--- config.mk ---
export PLATFORM = ihp-sg13g2
export DESIGN_NAME = my_mul3232u
export DESIGN_NICKNAME = d
export VERILOG_FILES = /design/src/rtl/my_mul3232u.sv
export SDC_FILE = /design/constraint.sdc
export NUM_CORES = 1
export LEC_CHECK = 0
export ABC_AREA = 1
export BUFFER_PORTS_ARGS = -buffer_cell sg13g2_buf_2
export CAP_MARGIN = 30
export CORE_UTILIZATION = 25
export CTS_CLUSTER_SIZE = 4
export DETAILED_ROUTE_END_ITERATION = 12
export GPL_TIMING_DRIVEN = 1
export PLACE_DENSITY_LB_ADDON = 0.2
export SYNTH_ARGS = -nofsm -noshare
export SYNTH_HDL_FRONTEND = slang
export SYNTH_SLANG_ARGS = --single-unit
--- constraint.sdc ---
create_clock -name clk -period 5.62 [get_ports clk]
set_input_delay 0.562 -clock clk [delete_from_list [all_inputs] [get_ports clk]]
set_output_delay 0.562 -clock clk [all_outputs]
set_load 0.01 [all_outputs]
--- src/rtl/my_mul3232u.sv ---
// Sequential unsigned 32x32->64 shift-add multiplier with toggle request/acknowledge handshake.
// Define MUL_EARLY_EXIT_EN to finish as soon as the remaining multiplier bits are all zero.
module my_mul3232u (
    input  logic        clk,
    input  logic        reset,
    input  logic [31:0] a,
    input  logic [31:0] b,
    output logic [31:0] hi,
    output logic [31:0] lo,
    input  logic        run_in,
    output logic        run_out
);

    typedef enum logic {
        S_IDLE,
        S_ITER
    } state_t;

    state_t      state_q,   state_d;
    logic [63:0] acc_q,     acc_d;
    logic [63:0] mcand_q,   mcand_d;
    logic [31:0] mplier_q,  mplier_d;
    logic [5:0]  count_q,   count_d;
    logic [31:0] hi_q,      hi_d;
    logic [31:0] lo_q,      lo_d;
    logic        run_out_q, run_out_d;

    logic pending;
    logic iter_done;

    assign pending = run_in ^ run_out_q;

    // count never exceeds 32, so bit 5 alone marks the final iteration
`ifdef MUL_EARLY_EXIT_EN
    assign iter_done = count_q[5] || (mplier_q == '0);
`else
    assign iter_done = count_q[5];
`endif

    always_comb begin
        state_d   = state_q;
        acc_d     = acc_q;
        mcand_d   = mcand_q;
        mplier_d  = mplier_q;
        count_d   = count_q;
        hi_d      = hi_q;
        lo_d      = lo_q;
        run_out_d = run_out_q;

        case (state_q)
            S_IDLE: begin
                if (pending) begin
                    acc_d    = '0;
                    mcand_d  = {32'd0, a};
                    mplier_d = b;
                    count_d  = '0;
                    state_d  = S_ITER;
                end
            end
            S_ITER: begin
                if (!pending) begin
                    state_d = S_IDLE;
                end else if (iter_done) begin
                    hi_d      = acc_q[63:32];
                    lo_d      = acc_q[31:0];
                    run_out_d = ~run_out_q;
                    state_d   = S_IDLE;
                end else begin
                    if (mplier_q[0]) begin
                        acc_d = acc_q + mcand_q;
                    end
                    mcand_d  = mcand_q << 1;
                    mplier_d = mplier_q >> 1;
                    count_d  = count_q + 6'd1;
                end
            end
            default: state_d = S_IDLE;
        endcase
    end

    always_ff @(posedge clk or posedge reset) begin
        if (reset) begin
            state_q   <= S_IDLE;
            acc_q     <= '0;
            mcand_q   <= '0;
            mplier_q  <= '0;
            count_q   <= '0;
            hi_q      <= '0;
            lo_q      <= '0;
            run_out_q <= 1'b0;
        end else begin
            state_q   <= state_d;
            acc_q     <= acc_d;
            mcand_q   <= mcand_d;
            mplier_q  <= mplier_d;
            count_q   <= count_d;
            hi_q      <= hi_d;
            lo_q      <= lo_d;
            run_out_q <= run_out_d;
        end
    end

    assign hi      = hi_q;
    assign lo      = lo_q;
    assign run_out = run_out_q;

endmodule

==> summary.txt, run 1 <==
Status - finished, violations left
Violated checks - fanout limit
Pin count of the biggest net entering global routing - 17
Setup violations, final - 0
CP Max Fanout - 4
Postcts setup bufs - 0
End of the worst register-to-register path - acc_q[59]$_DFFE_PP0P_
Crit path kind - reg2reg
Critical path endpoint category - flop
Synth Register Bits - 232
Vias - 11390
Hold endpoint - lo[27]$_DFFE_PP0P_
Post-Place Cells - 1917
Hold path start - lo[27]$_DFFE_PP0P_
Worst-path clk slew - 0.02 ns
FF-to-FF path depth - 42
Number of core rows - 80
Pins over their fanout limit - 1
FF-to-FF Start - mcand_q[1]$_DFFE_PP0P_
Reg2reg setup slack - 2.47 ns
Fraction of layout cells with a size suffix above 1 - 14.41%
Setup_tns - 0 ns
Worst hold path class - reg2reg
Die Y-Extent - 341.8 µm
CTS Buf Count - 75
Initial Utilization - 25.40%
Worst vdd ir - 3.228 mV
Final period util - 56.07%
Core region area - 92610 µm²
WHS Path Cells - 2
RePlAce Congestion - 0.4933
WP data required - 5.80 ns
First-pass GRT wire length - 77050 µm
Drt total wl - 48690 µm
Most used cell, CP - nand2_2
H-tree Lvls - 4
Clk sinks - 232
Global route total overflow - 0
GRT Overall Usage - 5.534%
WL/cell - 24.37 µm
Die X - 341.8 µm
Root Buffer - buf_16
Max_slew headroom - 84.19%
Ant diodes - 0
Slew Viols, Final - 0
CTS Hold Bufs - 0
CTS tree - done
Clock Latency Late Sink - 0.32 ns
Detailed Place HPWL - 38170 µm
Cell Count, Final, Fillers Out - 1998
Post-cts sizing count - 0
P_leak - 4145 nW
Top Ports - 132
Port-buffer cells - 131
Net Count, Synth - 1793
Max Root-Sink Buffers - 3
Multi-input logic area - 10010 µm²
Final hold viol count - 0
Mean post-synth cell area - 13.63 µm²
Max cap viols - 0
Worst setup SP type - flop
Netlist cell types - 31
Pwr Density - 261.8 nW/µm²
Least-Margin Pin Slew - 0.3963 ns
First-pass DRT Iterations - 4
Vias in the first global route - 12040
CP peak stage delay - 0.22 ns
Cell Area, Synth - 23520 µm²
Fmax - 317.3 MHz
Die area - 116800 µm²
Fill cells - 6287
Post-route minimum period - 3.151 ns
Total Nets Final - 2061
RSZ-0062 raised after global routing - false
Final core area utilization - 30.93%
Area growth, synth to finish - 21.78%
Cell count after synthesis - 1726
Post-route ant nets - 0
# DRC - 0
Iteration-0 DRC count of the detailed router - 449
Worst Setup SP - mcand_q[1]$_DFFE_PP0P_
Initial antenna violation count - 0
Worst Skew - 0.01234 ns
FF+latch area - 11370 µm²
Register area share after synthesis - 48.31%
Crit path max-delay cell type - dfrbpq_1
Well tap count - 0
Syn. warnings - 1
Vias per inst - 5.701
Critical path arrival - 3.33 ns
## Yosys cell counts
master | n | area (µm²)
dfrbpq_1 | 232 | 11370
a21o_1 | 31 | 393.7
a221oi_1 | 5 | 72.58
a21oi_2 | 1 | 14.52
mux2_1 | 4 | 72.58
nor2_2 | 1 | 10.89
a21oi_1 | 146 | 1325
nand2b_1 | 12 | 108.9
and3_1 | 1 | 12.70
a21o_2 | 1 | 14.52
nand2_2 | 68 | 740.3
xor2_1 | 3 | 43.55
inv_2 | 3 | 21.77
o21ai_1 | 254 | 2304
nand3b_1 | 9 | 114.3
nor2_1 | 217 | 1575
inv_4 | 1 | 10.89
nor2b_1 | 22 | 199.6
buf_1 | 59 | 428.2
nand4_1 | 1 | 10.89
nand2_1 | 280 | 2032
inv_1 | 267 | 1453
nor4_1 | 1 | 10.89
nor3_1 | 4 | 36.29
and2_1 | 11 | 99.79
buf_8 | 6 | 141.5
xnor2_1 | 9 | 130.6
nand3_1 | 72 | 653.2
nand2b_2 | 1 | 14.52
a22oi_1 | 2 | 21.70
buf_16 | 2 | 90.72
## critical path: cells and delay by family, from the launching register on
family	cells	cell delay (ns)
simple gates	39	2.50
flops	1	0.22
compound gates	1	0.05
xor+xnor	2	0.26
## registers in the layout, summed over array words and instances, names as in the netlist
signal,flops
acc_q,64
state_q,1
mplier_q,32
count_q,6
lo,32
run_out,1
mcand_q,64
hi,32
## final cells by class
class	instances	share of cell area [%]
inverter	271	5.187
timing repair buffer	258	7.366
sequential	232	39.67
clock buffer	81	12.83
multi-input combinational	1156	34.95
## worst max path at each step
stage / endpoint / slack (ns)
6_report: acc_q[59]$_DFFE_PP0P_ / 2.47
5_1_grt: acc_q[63]$_DFFE_PP0P_ / 2.12
3_5_place_dp: acc_q[63]$_DFFE_PP0P_ / 2.48
4_1_cts: acc_q[59]$_DFFE_PP0P_ / 2.47
3_3_place_gp: acc_q[59]$_DFFE_PP0P_ / 2.53
2_1_floorplan: acc_q[0]$_DFFE_PP0P_ / 0.93
## layout by cell type (no fill, tap or decap), drive strengths merged, types with 2 or more instances in the layout
cell / Yosys / layout
a221oi: 5 / 5
and2: 11 / 11
a22oi: 2 / 2
nand2b: 13 / 13
dfrbpq: 232 / 232
xor2: 3 / 3
a21oi: 147 / 147
nor3: 4 / 4
buf: 67 / 339
inv: 271 / 271
o21ai: 254 / 254
a21o: 32 / 32
nand3b: 9 / 9
nor2: 218 / 218
nand3: 72 / 72
mux2: 4 / 4
nand2: 348 / 348
nor2b: 22 / 22
xnor2: 9 / 9
## where the power goes
part | internal (W) | switching (W) | total, W
clock | 0.00208 | 0.000731 | 0.00282
combinational | 0.000559 | 0.00110 | 0.00166
sequential | 0.00286 | 0.000158 | 0.00302
## kinds of logic after synthesis
family          share of synthesized area [%]
buf+inv                                 9.125
compound gates                          17.62
mux                                    0.3085
xor+xnor                               0.7405
simple gates                            23.89
flops                                   48.31
## metrics by stage
step / setup slack [ns] / hold WS [ns] / power [W] / instance area [µm²]
6_report: 2.469 / 0.2825 / 0.007500 / 28650
5_1_grt: 2.124 / 0.2928 / 0.007925 / 28650
4_1_cts: 2.465 / 0.2869 / 0.007580 / 28650
3_5_place_dp: 2.480 / 0.2804 / 0.004726 / 24970
3_3_place_gp: 2.529 / 0.2793 / 0.004720 / 24970
2_1_floorplan: 0.9255 / 0.2669 / 0.004302 / 23520
## per-layer routing
metal	vias up	routed length, µm	global-route usage, %
Metal1	6239	-	-
Metal2	5078	24970	12.58
Metal3	74	23350	9.751
Metal4	0	367	0.01446
Metal5	-	0	0
Power figures use the tool's default switching activity.
==> run 2: changes to the inputs <==
==> constraint.sdc (replaced) <==
create_clock -name clk -period 2.9 [get_ports clk]
set_input_delay 0.29 -clock clk [delete_from_list [all_inputs] [get_ports clk]]
set_output_delay 0.29 -clock clk [all_outputs]
set_load 0.01 [all_outputs]
==> run 2 against run 1 <==
The run ends with fanout limit, setup timing unresolved. Clock-buffer cell count unchanged. Total power increased by 98%. Routed wire length increased by 3.4%. First-iteration DRC count increased by 12%. Register-to-register slack got worse by 2.6 ns. Setup slack got worse by 2.6 ns. Design area increased by 2.8%.
==> summary.txt, run 2 (synthesis results as in run 1) <==
Slew Viols, Final - 0
FF-to-FF path depth - 38
CP Max Fanout - 2
Largest registers - acc_q: 64 flops, mcand_q: 64 flops
Max_slew headroom - 74.52%
Pin count of the biggest net entering global routing - 17
WP data required - 3.06 ns
Vias in the first global route - 12370
Die area - 116800 µm²
Status - finished, violations left
Global route total overflow - 0
Total Nets Final - 2154
Crit path max-delay cell type - dfrbpq_1
Worst setup SP type - flop
Setup WS post-layout - -0.1742 ns
CTS tree - done
Critical path arrival - 3.24 ns
Reg2reg setup slack - -0.17 ns
Final core area utilization - 31.80%
Detailed Place HPWL - 38790 µm
H-tree Lvls - 4
Most used cell, CP - buf_1
Post-route ant nets - 0
Ant diodes - 0
Die Y-Extent - 341.8 µm
Setup violations, final - 1
Pwr Density - 503.4 nW/µm²
Iteration-0 DRC count of the detailed router - 503
Root Buffer - buf_16
Max cap viols - 0
# DRC - 0
Well tap count - 0
Metal3 WL - 23770 µm
Top Ports - 132
Clock Latency Late Sink - 0.31 ns
Worst hold path class - in2reg
Worst-path clk slew - 0.02 ns
Worst vdd ir - 6.434 mV
Hold endpoint - mplier_q[31]$_DFFE_PP0P_
Max layer used - Metal4
Core region area - 92610 µm²
End of the worst register-to-register path - acc_q[1]$_DFFE_PP0P_
Setup_tns - -0.1742 ns
Most common cell after layout, fill and taps aside - inv_1
Final hold viol count - 0
Post-Place Cells - 1953
Tot Pwr - 0.01483 W
WHS Path Cells - 3
First-pass DRT Iterations - 4
Post-route minimum period - 3.074 ns
First-pass GRT wire length - 78470 µm
Vias per inst - 5.637
Metal2 WL - 25970 µm
Initial Utilization - 25.40%
Final period util - 106.0%
RePlAce Congestion - 0.4998
Hold Slack - 0.1758 ns
Drt total wl - 50330 µm
Crit path buf inv count - 34
CTS Buf Count - 75
RSZ-0062 raised after global routing - true
Die X - 341.8 µm
Most frequent cells in the layout - inv_1, nand2_1, o21ai_1
Fmax - 325.3 MHz
Violated checks - fanout limit, setup timing
Max Root-Sink Buffers - 3
CP peak stage delay - 0.19 ns
Critical path endpoint category - flop
Least-Margin Pin Slew - 0.6390 ns
Crit path kind - reg2reg
Port-buffer cells - 131
Clk sinks - 232
WL/cell - 24.07 µm
Pins over their fanout limit - 1
FF-to-FF Start - acc_q[1]$_DFFE_PP0P_
Vias - 11790
Hold path start - b[31]
Number of core rows - 80
Cell Count, Final, Fillers Out - 2091
CP top delay family - buffers and inverters
Worst Skew - 0.006724 ns
Metal4 routed WL - 586 µm
CTS Hold Bufs - 0
P_leak - 4104 nW
Fraction of layout cells with a size suffix above 1 - 15.64%
Area growth, synth to finish - 25.20%
GRT Overall Usage - 5.639%
Initial antenna violation count - 0
run 2: cell count changes in the layout (fill, tap and decap cells not counted):
cell | previous run | this run
buf_1 | 127 | 200
buf_2 | 131 | 148
nand2_1 | 280 | 265
nand2_2 | 68 | 83
buf_4 | 0 | 2
a21oi_1 | 146 | 145
a21oi_2 | 1 | 2
buf_8 | 0 | 1
dfrbpq_1 | 232 | 231
dfrbpq_2 | 0 | 1
inv_1 | 267 | 266
inv_2 | 3 | 4
nor2_1 | 217 | 216
nor2_2 | 1 | 2
run 2: per-stage QoR:
step | instance area [µm²] | setup WS [ns]
2_1_floorplan | 23530 | 0.1995
3_3_place_gp | 25290 | 0.05031
3_5_place_dp | 25290 | 0.01773
4_1_cts | 28960 | 0.01207
5_1_grt | 29450 | -0.3673
6_report | 29450 | -0.1742
run 2: worst max path at each step:
stage	startpoint	end	depth (start not counted)
final	acc_q[1]$_DFFE_PP0P_	acc_q[1]$_DFFE_PP0P_	38
after floorplan	mcand_q[1]$_DFFE_PP0P_	acc_q[63]$_DFFE_PP0P_	43
after detailed placement	acc_q[1]$_DFFE_PP0P_	acc_q[62]$_DFFE_PP0P_	42
after CTS	mcand_q[2]$_DFFE_PP0P_	acc_q[62]$_DFFE_PP0P_	42
after global routing	acc_q[1]$_DFFE_PP0P_	acc_q[1]$_DFFE_PP0P_	38
after global placement	mcand_q[1]$_DFFE_PP0P_	acc_q[62]$_DFFE_PP0P_	42
run 2: per-layer routing:
metal | up-vias | GRT usage [%]
Metal4 | 0 | 0
Metal1 | 6428 | -
Metal3 | 100 | 9.832
Metal2 | 5258 | 12.97
Metal5 | - | 0
run 2: area by class of cell:
class	instances	area, µm²
Inverter	271	1488
Timing Repair Buffer	351	2847
Multi-Input combinational cell	1156	10080
Clock buffer	81	3674
Fill cell	6235	63160
Sequential cell	232	11370
run 2: where the power goes:
group / switching [W] / total (W) / internal, W
Clock: 0.00141 / 0.00545 / 0.00404
Combinational: 0.00225 / 0.00352 / 0.00127
Sequential: 0.000304 / 0.00586 / 0.00555
Total: 0.00396 / 0.0148 / 0.0109
run 2: tightest hold or removal path, delay by kind of cell:
kind	cells	cell delay (ns)
simple gates	1	0.04
compound gates	1	0.04
buf+inv	1	0.07
run 2: repair_timing:
item	4_1_cts	5_1_grt
gates resized for setup	0	23
setup endpoints to repair	0	17
hold endpoints to repair	0	0
setup buffers	0	59
